[config.mk]
export PLATFORM = ihp-sg13g2
export DESIGN_NAME = led_seg_scan
export DESIGN_NICKNAME = d
export VERILOG_FILES = /design/src/rtl/led_seg_scan.sv
export SDC_FILE = /design/constraint.sdc
export NUM_CORES = 1
export LEC_CHECK = 0
export BUFFER_PORTS_ARGS = -buffer_cell sg13g2_buf_2
export CAP_MARGIN = 20
export CORE_MARGIN = 22
export CORE_UTILIZATION = 64
export CTS_CLUSTER_DIAMETER = 50
export DETAILED_ROUTE_END_ITERATION = 6
export PLACE_DENSITY = 0.95
export SYNTH_ARGS = -nofsm -noshare
export SYNTH_HDL_FRONTEND = slang
export SYNTH_SLANG_ARGS = --single-unit
[constraint.sdc]
create_clock -name clk -period 2.8 [get_ports clk]
set_input_delay 0.56 -clock clk [delete_from_list [all_inputs] [get_ports clk]]
set_output_delay 0.56 -clock clk [all_outputs]
set_load 0.05 [all_outputs]
[src/rtl/led_seg_scan.sv]
// Eight-digit multiplexed hex display for a 32-bit word, with a blank gap between digit slots and tear-free updates at frame wrap.
// Optional macro LEADING_ZERO_BLANK_EN: keep leading zero digits (idx>0) dark while still scanning them.
module led_seg_scan #(
    parameter int CLK_DIV        = 50000,
    parameter int GAP_CYC        = 500,
    parameter bit SEG_ACTIVE_LOW = 1'b1
) (
    input  logic        clk,
    input  logic        rst,
    input  logic [31:0] data_in,
    input  logic        load,
    input  logic [7:0]  dp_mask,
    output logic [7:0]  an,
    output logic [7:0]  seg,
    output logic        frame
);
    localparam int CW = (CLK_DIV > 2) ? $clog2(CLK_DIV) : 1;
    localparam logic [7:0] OFF = SEG_ACTIVE_LOW ? 8'hFF : 8'h00;

    typedef enum logic [1:0] {IDLE, GAP, SHOW} state_t;

    state_t      state, state_n;
    logic [2:0]  idx, idx_n;
    logic [CW-1:0] div_cnt, div_cnt_n;
    logic [31:0] shadow, shadow_n;
    logic [31:0] pend, pend_n;
    logic        pend_v, pend_v_n;
    logic        frame_n, wrap;
    logic [7:0]  an_hi, seg_hi, an_n, seg_n;
    logic [3:0]  nib;

    function automatic logic [6:0] hex7(input logic [3:0] v);
        case (v)
            4'h0: hex7 = 7'h3F;  4'h1: hex7 = 7'h06;
            4'h2: hex7 = 7'h5B;  4'h3: hex7 = 7'h4F;
            4'h4: hex7 = 7'h66;  4'h5: hex7 = 7'h6D;
            4'h6: hex7 = 7'h7D;  4'h7: hex7 = 7'h07;
            4'h8: hex7 = 7'h7F;  4'h9: hex7 = 7'h6F;
            4'hA: hex7 = 7'h77;  4'hB: hex7 = 7'h7C;
            4'hC: hex7 = 7'h39;  4'hD: hex7 = 7'h5E;
            4'hE: hex7 = 7'h79;  default: hex7 = 7'h71;
        endcase
    endfunction

    always_comb begin
        state_n   = state;
        idx_n     = idx;
        div_cnt_n = div_cnt;
        shadow_n  = shadow;
        pend_n    = pend;
        pend_v_n  = pend_v;
        wrap      = 1'b0;
        case (state)
            IDLE: if (load) begin
                shadow_n  = data_in;
                idx_n     = 3'd0;
                div_cnt_n = '0;
                state_n   = GAP;
            end
            GAP: begin
                div_cnt_n = div_cnt + 1'b1;
                if (div_cnt == CW'(GAP_CYC - 1)) state_n = SHOW;
            end
            SHOW: begin
                if (div_cnt == CW'(CLK_DIV - 1)) begin
                    div_cnt_n = '0;
                    idx_n     = idx + 3'd1;
                    state_n   = GAP;
                    wrap      = (idx == 3'd7);
                end else begin
                    div_cnt_n = div_cnt + 1'b1;
                end
            end
            default: state_n = IDLE;
        endcase
        // Loads while scanning are parked until the frame wraps.
        if (state != IDLE && load) begin
            pend_n   = data_in;
            pend_v_n = 1'b1;
        end
        if (wrap) begin
            if (load) begin
                shadow_n = data_in;
                pend_v_n = 1'b0;
            end else if (pend_v) begin
                shadow_n = pend;
                pend_v_n = 1'b0;
            end
        end
        frame_n = wrap;
    end

    // Outputs are built from next-state values so they land with the state register.
    always_comb begin
        nib    = shadow_n[{idx_n, 2'b00} +: 4];
        an_hi  = 8'h00;
        seg_hi = {dp_mask[idx_n], hex7(nib)};
        case (state_n)
            IDLE: seg_hi = 8'h00;
            SHOW: begin
                an_hi = 8'h01 << idx_n;
`ifdef LEADING_ZERO_BLANK_EN
                if (idx_n != 3'd0 && (shadow_n >> {idx_n, 2'b00}) == 32'd0) an_hi = 8'h00;
`endif
            end
            default: an_hi = 8'h00;
        endcase
        an_n  = an_hi ^ OFF;
        seg_n = seg_hi ^ OFF;
    end

    always_ff @(posedge clk) begin
        if (!rst) begin
            state   <= IDLE;
            idx     <= 3'd0;
            div_cnt <= '0;
            shadow  <= 32'd0;
            pend    <= 32'd0;
            pend_v  <= 1'b0;
            an      <= OFF;
            seg     <= OFF;
            frame   <= 1'b0;
        end else begin
            state   <= state_n;
            idx     <= idx_n;
            div_cnt <= div_cnt_n;
            shadow  <= shadow_n;
            pend    <= pend_n;
            pend_v  <= pend_v_n;
            an      <= an_n;
            seg     <= seg_n;
            frame   <= frame_n;
        end
    end
endmodule

==> results.md, run 1 <==
Status:
- The flow ran to the end, but the final reports show violations.
- The checks that failed: fanout limit.

Yosys:
- The post-synthesis compound-gate area fraction is 0.132.
- In this run, distinct cell masters in the synthesized netlist total 37.
- The leading register cell type out of synthesis is dfrbpq_1.
- The area share of the leading cell type in the synthesized netlist is 0.479.
- Counting every instance in the synthesized netlist gives 681.
- The post-synthesis register bit count is 103.
- The area of the mapped netlist is 0.0105 mm².
- For this run, the number of Yosys warnings is 1.
- The mean post-synth cell area is 15.5 µm².
- By area the synthesized netlist is led by dfrbpq_1 48%, nor2_1 7.6%, a21oi_1 5.3%.
- After synthesis, the largest family of logic cells by area is simple AND/OR/NAND/NOR gates.
- The post-synthesis share of cell area spent on xor and xnor gates is 0.0179.
- The share of the yosys chip area belonging to registers is 0.479.
- Of the total synthesized cell area, the portion taken by AND, OR, NAND and NOR gates is 0.259.
- After synthesis, the share of cell area in mux cells is 0.0227.
- The largest area contributor in the synthesized netlist is dfrbpq_1.

Critical path:
- The longest individual stage delay on the worst path is 280 ps.
- The launching element type of the critical path is a flip-flop.
- The worst setup path is captured at a flip-flop.
- The data arrival time of the critical path is 2750 ps.
- The maximum net fanout on the critical path is 8.
- The cell that appears most often on the critical path is a22oi_1.
- The endpoint required time on the critical path is 3010 ps.
- The critical path is of the reg2reg type.
- Walking the worst path, the cells encountered are nor2b_2, and4_1, nand3_1, a21o_1, buf_1, a221oi_1, a22oi_1, a22oi_1, nor2b_1, o21ai_1, nand4_1.
- The cell with the largest stage delay on the worst path is and4_1.

Clock tree:
- The root buffer selected by CTS is buf_4.
- The number of buffers inserted to repair setup after CTS is 0.
- The deepest clock path buffer count is 2.
- Counting the buffers created by CTS gives 17.
- The number of gates resized after CTS was 0.
- After clock tree synthesis, the clock-pin slew on the worst setup and hold paths is 40 ps.
- The number of levels in the clock H-tree is 4.
- The number of hold buffers added after CTS was 0.
- Clock latency on the worst-skew pair, taken at its later pin, is 340 ps.
- The tree built by TritonCTS fans out to 103 sinks.
- TritonCTS built the clock tree.

Job:
- The count of max-cap constraint violations is 0.

Global route:
- The first global-routing pass estimated 33600 µm of wire.
- The initial antenna violation count is 0.
- In the global route stage, overall resource usage came out at 0.0995.
- Entering global routing, the biggest net connects 17 pins.
- The via count of the first global-routing pass is 5288.
- The aggregate global routing overflow is 0.

Placed design:
- Detailed placement ended at an HPWL of 16900 µm.
- At the end of routability-driven placement, the weighted congestion stood at 0.536.
- Buffers placed on the I/O ports in this run total 59.

Timing:
- The final number of max-transition violations is 0.
- The max-fanout violation count is 1.
- The remaining max-slew budget at the tightest pin is 0.762.
- At the pin with the least slew margin, the transition time is 598 ps.
- The fmax is 393 MHz.
- In the finished design, the share of the clock period the worst path needs comes to 0.909.
- The minimum clock period is 2540 ps.
- The number of setup violations in the final report is 0.
- The final total negative setup slack is 0 ps.
- Setup repair after global routing left no endpoint under its margin.
- Hold is met by 300 ps.
- The hold violation total from the final report is 0.
- The worst clock skew is 6.73 ps.

Floorplanning:
- The die extent in y is 172 µm.
- Across the placement rows, the number of tap cells is 0.
- The width of the die is 172 µm.
- The area of the die is 0.0297 mm².
- The site row count is 33.
- The starting utilization of the core area is 0.659.
- The total I/O pin count is 60.
- The floorplan step defined a core boundary enclosing 0.0160 mm².

Layout:
- At the end of the flow, the number of nets in the layout was 898.
- The number of antenna diodes in the final layout is 0.
- The share of final-layout standard cells stronger than drive strength 1 is 0.103.
- Relative to the synthesized area, the layout overhead comes to 13.4%.

Min path:
- The type of the most critical hold path is reg2reg.

Routing:
- Detailed routing inserted a total of 5356 vias.
- The count of nets left with antenna violations once routing finished came out at 0.
- The detailed router finished its first iteration with 345 violations.
- The final wirelength is 21200 µm.
- Before antenna repair, the detailed router went through 5 iterations.
- For this run, design rule violations remaining after detail routing come to 0.
- In the routed layout, each cell is associated on average with a via count of 6.21.
- After detailed routing, the average wire length per cell comes to 24.6 µm.

Power:
- VDD sags by at most 7.79 mV.
- In this run the static leakage power is 0.314 µW.
- In this run the power density over the cells is 265 mW/mm².
path summary, 6_finish.rpt:
check	startpoint	to	slack [ps]	cells past startpoint
min reg2reg	pend[22]	pend[22]	300	2
min	pend[22]	pend[22]	300	2
max	state[1]	seg[0]	260	11
max reg2reg	state[1]	seg[0]	260	11
layer usage:
layer / GRT usage / vias to the layer above / routed length [µm] / part of all wire
Metal2: 0.256 / 2350 / 10500 / 0.50
Metal4: 0.0141 / 17 / 2010 / 0.095
Metal3: 0.143 / 340 / 8520 / 0.40
Metal5: 0.000364 / - / 124 / 0.0059
Metal1: - / 2649 / - / -
sequential cells by signal (all words and copies together) (netlist names):
signal   flops
pend_v       1
div_cnt     16
state        2
pend        32
an           8
frame        1
idx          3
seg          8
shadow      32
final cells by class:
cell class	count	area, µm²
inverters	53	290
fillers	713	4030
clock inverters	9	49.0
multi-input cells	472	4560
repair buffers	105	873
tie cells	103	748
clock buffers	17	392
flip-flops and latches	103	5050
report_power, final:
group	switching (µW)	internal, µW
sequential	19.2	2040
combinational	195	109
clock	361	441
logic make-up after synthesis:
group	after synthesis
DFF	103
other	1
xor gates and xnor gates	13
and+or+nand+nor	313
AOI/OAI and AO/OA	133
muxes	13
buffers and inverters	105
synth_stat cells (all sizes together) (17+ instances only):
| library cell | count |
|---|---|
| a22oi | 17 |
| nor2 | 112 |
| nor2b | 19 |
| o21ai | 23 |
| nand3 | 24 |
| and2 | 30 |
| inv | 53 |
| dfrbpq | 103 |
| nand2 | 43 |
| a221oi | 25 |
| buf | 52 |
| a21oi | 63 |
worst max-delay path: cells and delay by family (launching register included):
kind	cells	cell delay (ps)
simple gates	5	970
buf+inv	1	160
compound gates	5	1030
flops	1	240
placed cells by master, fill, tap and decap left out, types with 2 or more instances in the layout:
| cell type | instances |
|---|---|
| nor3_1 | 13 |
| nand3_1 | 24 |
| nand2_1 | 41 |
| xnor2_1 | 7 |
| a21oi_1 | 62 |
| inv_1 | 61 |
| dfrbpq_1 | 103 |
| buf_2 | 61 |
| or4_1 | 4 |
| nand2b_1 | 16 |
| a221oi_1 | 25 |
| o21ai_1 | 23 |
| nor2b_1 | 17 |
| and3_1 | 5 |
| a21o_1 | 5 |
| or2_1 | 6 |
| nor2b_2 | 2 |
| nor2_2 | 2 |
| mux2_2 | 2 |
| tiehi | 103 |
| buf_8 | 16 |
| nand3b_1 | 6 |
| mux2_1 | 11 |
| nor2_1 | 110 |
| buf_1 | 44 |
| a22oi_1 | 17 |
| and4_1 | 4 |
| nor4_1 | 14 |
| nand4_1 | 16 |
| xor2_1 | 6 |
| and2_1 | 30 |
| nand2_2 | 2 |
through the flow:
stage,setup slack [ps],power (µW),utilization,instance area (µm²),cells
floorplan,737,2300,-,11300,783
global placement,402,2360,0.720,11500,836
detailed placement,245,2380,0.720,11500,836
CTS,339,3170,0.748,12000,862
global route,34.8,3270,0.748,12000,862
finish,255,3170,0.748,12000,862
(Power assumes the default switching activity.)
==> inputs of run 2 (changes only) <==
clock period = 3.2 ns   (was 2.8 ns; I/O delays follow)
==> run 2 against run 1 <==
  * The flow still finishes with violations (fanout limit)
  * Critical path depth is 2 higher
  * Clock-buffer cell count stayed put
  * Total power is 12% lower
  * Design area hardly changed
  * Largest power group unchanged
  * Highest routed layer unchanged
==> results.md, run 2 (same netlist as run 1, synthesis figures left out) <==
Timing:
- The measured slew at the worst slew-check pin is 480 ps.
- Timing would allow up to 367 MHz.
- The hold violation total from the final report is 0.
- Of the available clock period, the critical path in the final layout requires 0.852.
- The final number of max-transition violations is 0.
- The worst path needs 2730 ps of the cycle, external delays included.
- Setup repair after global routing left no endpoint under its margin.
- Adding up every negative setup slack in the final design gives 0 ps.
- The worst-case setup margin in the final layout is 474 ps.
- The number of setup violations in the final report is 0.
- The max-fanout violation count is 1.
- The worst clock skew is 10.0 ps.
- The remaining max-slew budget at the tightest pin is 0.808.

Layout:
- The final design area excluding fillers is 0.0119 mm².
- Of the cells placed in the final design, the portion with a size suffix greater than 1 is 0.101.
- In the final layout, the registers with the most flip-flops are pend x32, shadow x32, div_cnt x16.
- From synthesis to final layout, the design area changed by 13.4%.
- The count of cells in the finished layout, fillers not included, comes to 862.
- Leaving out fill and tap cells, the most frequent cells in the layout are 110 x nor2_1, 103 x dfrbpq_1, 103 x tiehi.
- The most common cell after layout, fill and taps aside is nor2_1.
- The antenna diode count is 0.
- In the final design database the tool counted 898 nets.

Global route:
- The aggregate global routing overflow is 0.
- The combined global-route utilization of all metal layers is 0.0978.
- The via count of the first global-routing pass was 5262.
- The wire length of the first global-routing pass is 33200 µm.
- The initial antenna violation count is 0.
- Entering global routing, the biggest net connects 17 pins.

Clock tree:
- The post-cts hold buffer count is 0.
- The clock passes through at most 2 buffers.
- TritonCTS built the clock tree.
- The number of cells upsized or downsized after cts is 0.
- The number of buffers inserted to repair setup after CTS is 0.
- Clock tree synthesis found a total of 103 sinks.
- The number of levels in the clock H-tree is 4.
- The clock latency of the later-clocked register in the worst-skew pair is 350 ps.
- The total clock buffers created by CTS is 17.
- The root buffer selected by CTS is buf_4.
- The clock edge transition at the registers on the reported setup and hold paths is 40 ps.

Floorplanning:
- The width of the die is 172 µm.
- In this run the standard cell core region covers 0.0160 mm².
- The die extent in y is 172 µm.
- The initialized floorplan defines 33 standard-cell rows.
- The total I/O pin count is 60.
- Across the placement rows, the number of tap cells is 0.
- The initial utilization of the core area, before any placement, comes to 0.659.
- The area of the die is 0.0297 mm².

Critical path:
- STA classifies the critical path endpoint as a flip-flop.
- Data on the critical path is required at its endpoint by 3420 ps.
- The setup path with the least slack is of type reg2reg.
- Of all nets on the critical path, the largest fanout is 8.
- The longest individual stage delay on the worst path is 360 ps.
- STA classifies the critical path startpoint as a flip-flop.
- Walking the worst path, the cells encountered are nor4_2, and4_1, buf_1, nand4_1, nand2_2, buf_1, a221oi_1, a221oi_1, a22oi_1, buf_1, inv_1, nand4_1, nand4_1.
- Among all stages on the critical path, the largest delay is contributed by nand4_1.
- The data arrival time of the critical path is 2950 ps.

Min path:
- The min-delay analysis places its worst path in the category reg2reg.

Power:
- The analysis attributes to cell leakage a power of 0.314 µW.
- The worst-case IR drop observed on VDD is 4.57 mV.
- The power per standard cell area is 232 mW/mm².

Placed design:
- The area after detailed placement is 0.0115 mm².
- The congestion estimate from routability-driven global placement came to 0.507.
- The count of input and output buffers is 59.
- Prior to clock tree synthesis, the placed netlist has a worst setup slack of 504 ps.
- The cell count after placement is 836.
- The sum of net half-perimeters after detailed placement is 16400 µm.

Routing:
- In the routed layout, each cell is associated on average with a via count of 6.12.
- The wire length per cell after detailed routing is 24.3 µm.
- In this run, the number of DRC markers left after iteration 0 of detailed routing was 350.
- In the routed design, unresolved DRC markers number 0.
- After detailed routing, the total wire length is 21000 µm.
- The vias after detailed routing is 5278.
- In this run the remaining antenna-violating nets after routing total 0.
- The first-pass iteration count of the detailed router is 5.

Status:
- The checks that failed: fanout limit.
- The flow ran to the end, but the final reports show violations.

Job:
- The count of max-cap constraint violations is 0.
run 2: changes by cell type in the layout (fill, tap and decap cells not counted):
cell / before / now
buf_1: 44 / 46
buf_2: 61 / 59
run 2: routing by layer:
metal,wire length (µm),part of all wire,vias to the layer above,global-route usage
Metal1,-,-,2648,-
Metal2,10700,0.51,2314,0.255
Metal5,39,0.0019,-,0
Metal4,1790,0.086,13,0.0130
Metal3,8460,0.40,303,0.139
run 2: final cells by class:
cell class / instances / area, µm²
inverters: 53 / 290
repair buffers: 105 / 869
clock inverters: 9 / 49.0
tie cells: 103 / 748
clock buffers: 17 / 392
flip-flops and latches: 103 / 5050
multi-input cells: 472 / 4560
fillers: 710 / 4040
run 2: critical path, delay by kind of cell, from the launching register on:
family | cells | cell delay (ps)
compound gates | 3 | 530
buf+inv | 4 | 630
flops | 1 | 220
simple gates | 6 | 1210
run 2: worst paths after layout:
kind | slack (ps) | end | cells past startpoint | start
setup / recovery | 470 | seg[0] | 13 | div_cnt[12]
hold / removal | 300 | pend[6] | 2 | pend[6]
hold reg to reg | 300 | pend[6] | 2 | pend[6]
setup reg to reg | 470 | seg[0] | 13 | div_cnt[12]
run 2: per-stage QoR:
| stage | util | total power [µW] | hold slack (ps) |
|---|---|---|---|
| 2_1_floorplan | - | 2010 | 278 |
| 3_3_place_gp | 0.720 | 2060 | 287 |
| 3_5_place_dp | 0.720 | 2080 | 290 |
| 4_1_cts | 0.747 | 2780 | 304 |
| 5_1_grt | 0.747 | 2860 | 317 |
| 6_report | 0.747 | 2780 | 303 |
run 2: power by group:
group          total, µW  switching, µW  internal, µW
registers           1800           16.2          1790
logic                265            169          95.6
clock network        709            323           386
==> inputs of run 3 (changes only) <==
PLACE_DENSITY = unset   (was 0.95)
PLACE_DENSITY_LB_ADDON = 0.1   (was unset)
==> run 3 against run 2 <==
  * The run still ends with fanout limit unresolved
  * Die area did not move
  * Utilization hardly changed
  * Final cell count up 0.12%
  * Flip-flop and latch count unchanged
  * Worst hold slack about the same
  * Maximum frequency rose by 0.48%
  * Clock skew fell by 3.8 ps
  * Register-to-register slack is essentially flat
  * Non-clock buffer count is 1 higher
  * First-iteration DRC count fell by 9.7%
  * Largest cell class unchanged
  * Largest power group unchanged
==> results.md, run 3 (same netlist as run 1, synthesis figures left out) <==
Clock tree:
- The clock passes through at most 2 buffers.
- The post-cts hold buffer count is 0.
- The clock latency of the later-clocked register in the worst-skew pair is 340 ps.
- The number of levels in the clock H-tree is 4.
- TritonCTS built the clock tree.
- The number of buffers inserted to repair setup after CTS is 0.
- The number of cells upsized or downsized after cts is 0.
- The clock edge transition at the registers on the reported setup and hold paths is 40 ps.
- The root buffer selected by CTS is buf_4.
- CTS saw 103 sinks.
- Buffers inserted during clock tree synthesis total 17.

Global route:
- Entering global routing, the biggest net connects 17 pins.
- For this run, the total global-route usage over all layers was measured as 0.0980.
- The wire length of the first global-routing pass is 33200 µm.
- The aggregate global routing overflow is 0.
- The via count of the first global-routing pass came to 5112.
- The initial antenna violation count is 0.

Floorplanning:
- Measured along the y axis, the die boundary spans 172 µm.
- The starting utilization of the core area is 0.659.
- Tap insertion was completed with 0 tapcells.
- The core outline area is 0.0160 mm².
- The width of the die is 172 µm.
- The floorplan step defined a die boundary enclosing 0.0297 mm².
- During I/O placement, the number of pins put on the boundary was 60.
- The site row count is 33.

Min path:
- The type of the most critical hold path is reg2reg.

Job:
- The count of max-cap constraint violations is 0.

Status:
- The flow ran to the end, but the final reports show violations.
- The final reports fail on fanout limit.

Power:
- The combinational power share is 0.095.
- The leakage component of the power is 0.310 µW.
- The power per standard cell area is 232 mW/mm².
- The power spent charging and discharging nets is 506 µW.
- The clock group share of total power is 0.255.
- The internal cell power is 2270 µW.
- The worst ir drop on vdd is 3.14 mV.
- The share of total power dissipated in sequential elements is 0.650.
- The switching fraction of total power is 0.182.

Timing:
- The worst pin sits at a relative slew slack of 0.764.
- The max-fanout violation count is 1.
- The worst-case setup margin in the final layout is 487 ps.
- The number of setup violations in the final report is 0.
- Summed over all failing endpoints, the final setup total negative slack is 0 ps.
- The hold violation total from the final report is 0.
- The worst hold slack after final layout is 303 ps.
- The final number of max-transition violations came to 0.
- Setup repair after global routing left no endpoint under its margin.
- The fmax is 369 MHz.
- The worst path needs 2710 ps of the cycle, external delays included.
- The final cycle utilization of the critical path is 0.848.
- The measured slew at the worst slew-check pin is 592 ps.
- Between clock sinks in the finished design, the worst skew comes to 6.21 ps.

Placed design:
- The worst setup slack after placement is 431 ps.
- Port buffering added 59 buffers.
- The sum of net half-perimeters after detailed placement is 16500 µm.
- The congestion estimate from routability-driven global placement came to 0.512.

Critical path:
- Setup slack on the worst reg-to-reg path comes out at 490 ps.
- The critical path capture point is seg[1].
- The endpoint required time on the critical path is 3410 ps.
- The timing startpoint of the critical path is div_cnt[10].
- The launch instance of the worst register-to-register path is div_cnt[10].
- The worst setup path is launched from a flip-flop.
- The endpoint identified for the worst register-to-register timing path is seg[1].
- The startpoint-to-endpoint class of the critical path is reg2reg.
- The worst reg-to-reg path cell count is 13.
- In this run the worst path has a maximum fanout of 7.
- The worst setup path is captured at a flip-flop.
- The data arrival time of the critical path is 2930 ps.

Routing:
- Using the TritonRoute via totals, the vias-per-cell ratio works out to 5.95.
- After detailed routing, the average wire length per cell comes to 23.9 µm.
- The first detailed-routing pass ran for 5 iterations.
- In the routed design, unresolved DRC markers number 0.
- The final wirelength is 20600 µm.
- For this block, the via count after detailed routing is 5135.
- The count of nets left with antenna violations once routing finished came out at 0.
- For this block, the initial DRC count from the detailed router was 316.

Layout:
- Of the cells placed in the final design, the portion with a size suffix greater than 1 is 0.101.
- The synthesis-to-finish area growth is 13.4%.
- 0 antenna diodes ended up in the layout.
- In the layout the commonest cells are 110 x nor2_1, 103 x dfrbpq_1, 103 x tiehi.
- The final layout contains 899 nets.
- The largest registers in the layout are pend x32, shadow x32, div_cnt x16.
- Leaving out fill and tap cells, the most frequent cell in the layout is nor2_1.
## run 3: cell count changes in the layout (fill, tap and decap cells not counted)
cell / before / now
buf_1: 46 / 47
## run 3: worst min-delay path by stage
stage,cells after the start,end,startpoint
floorplan,2,pend[14],pend[14]
global placement,2,pend[14],pend[14]
detailed placement,2,pend[25],pend[25]
CTS,2,pend[25],pend[25]
global route,2,pend[28],pend[28]
finish,2,pend[28],pend[28]
## run 3: through the flow
stage	instance area, µm²	util	power [µW]	cells
floorplan	11300	-	2010	783
global placement	11500	0.720	2070	837
detailed placement	11500	0.720	2080	837
CTS	12000	0.748	2780	863
global route	12000	0.748	2860	863
finish	12000	0.748	2780	863
## run 3: worst max-delay path: stages (launching register included)
cell and delay [ps]:
dfrbpq_1 210, nor4_2 210, and4_1 250, buf_1 170, nand4_1 300, nand2_2 120
buf_1 180, buf_1 160, a221oi_1 120, a221oi_1 190, a22oi_1 260, and3_1 180
o21ai_1 130, nand3_1 110
## run 3: power by group through the flow
stage	Sequential [µW]	Clock (µW)	Combinational (µW)
finish	1800	709	263
global placement	1820	0	248
CTS	1800	720	259
floorplan	1830	0	181
global route	1800	765	291
detailed placement	1820	0	256
## run 3: layer usage
metal	track usage	wire length [µm]	up-vias
Metal1	-	-	2651
Metal3	0.144	8800	193
Metal4	0.00125	969	4
Metal2	0.260	10800	2287
Metal5	0	30	-
## run 3: area by class of cell
type | instances | area [µm²]
clock inverter | 9 | 49.0
sequential | 103 | 5050
fill | 734 | 4030
tie | 103 | 748
inverter | 53 | 290
multi-input combinational | 472 | 4560
timing repair buffer | 106 | 876
clock buffer | 17 | 392
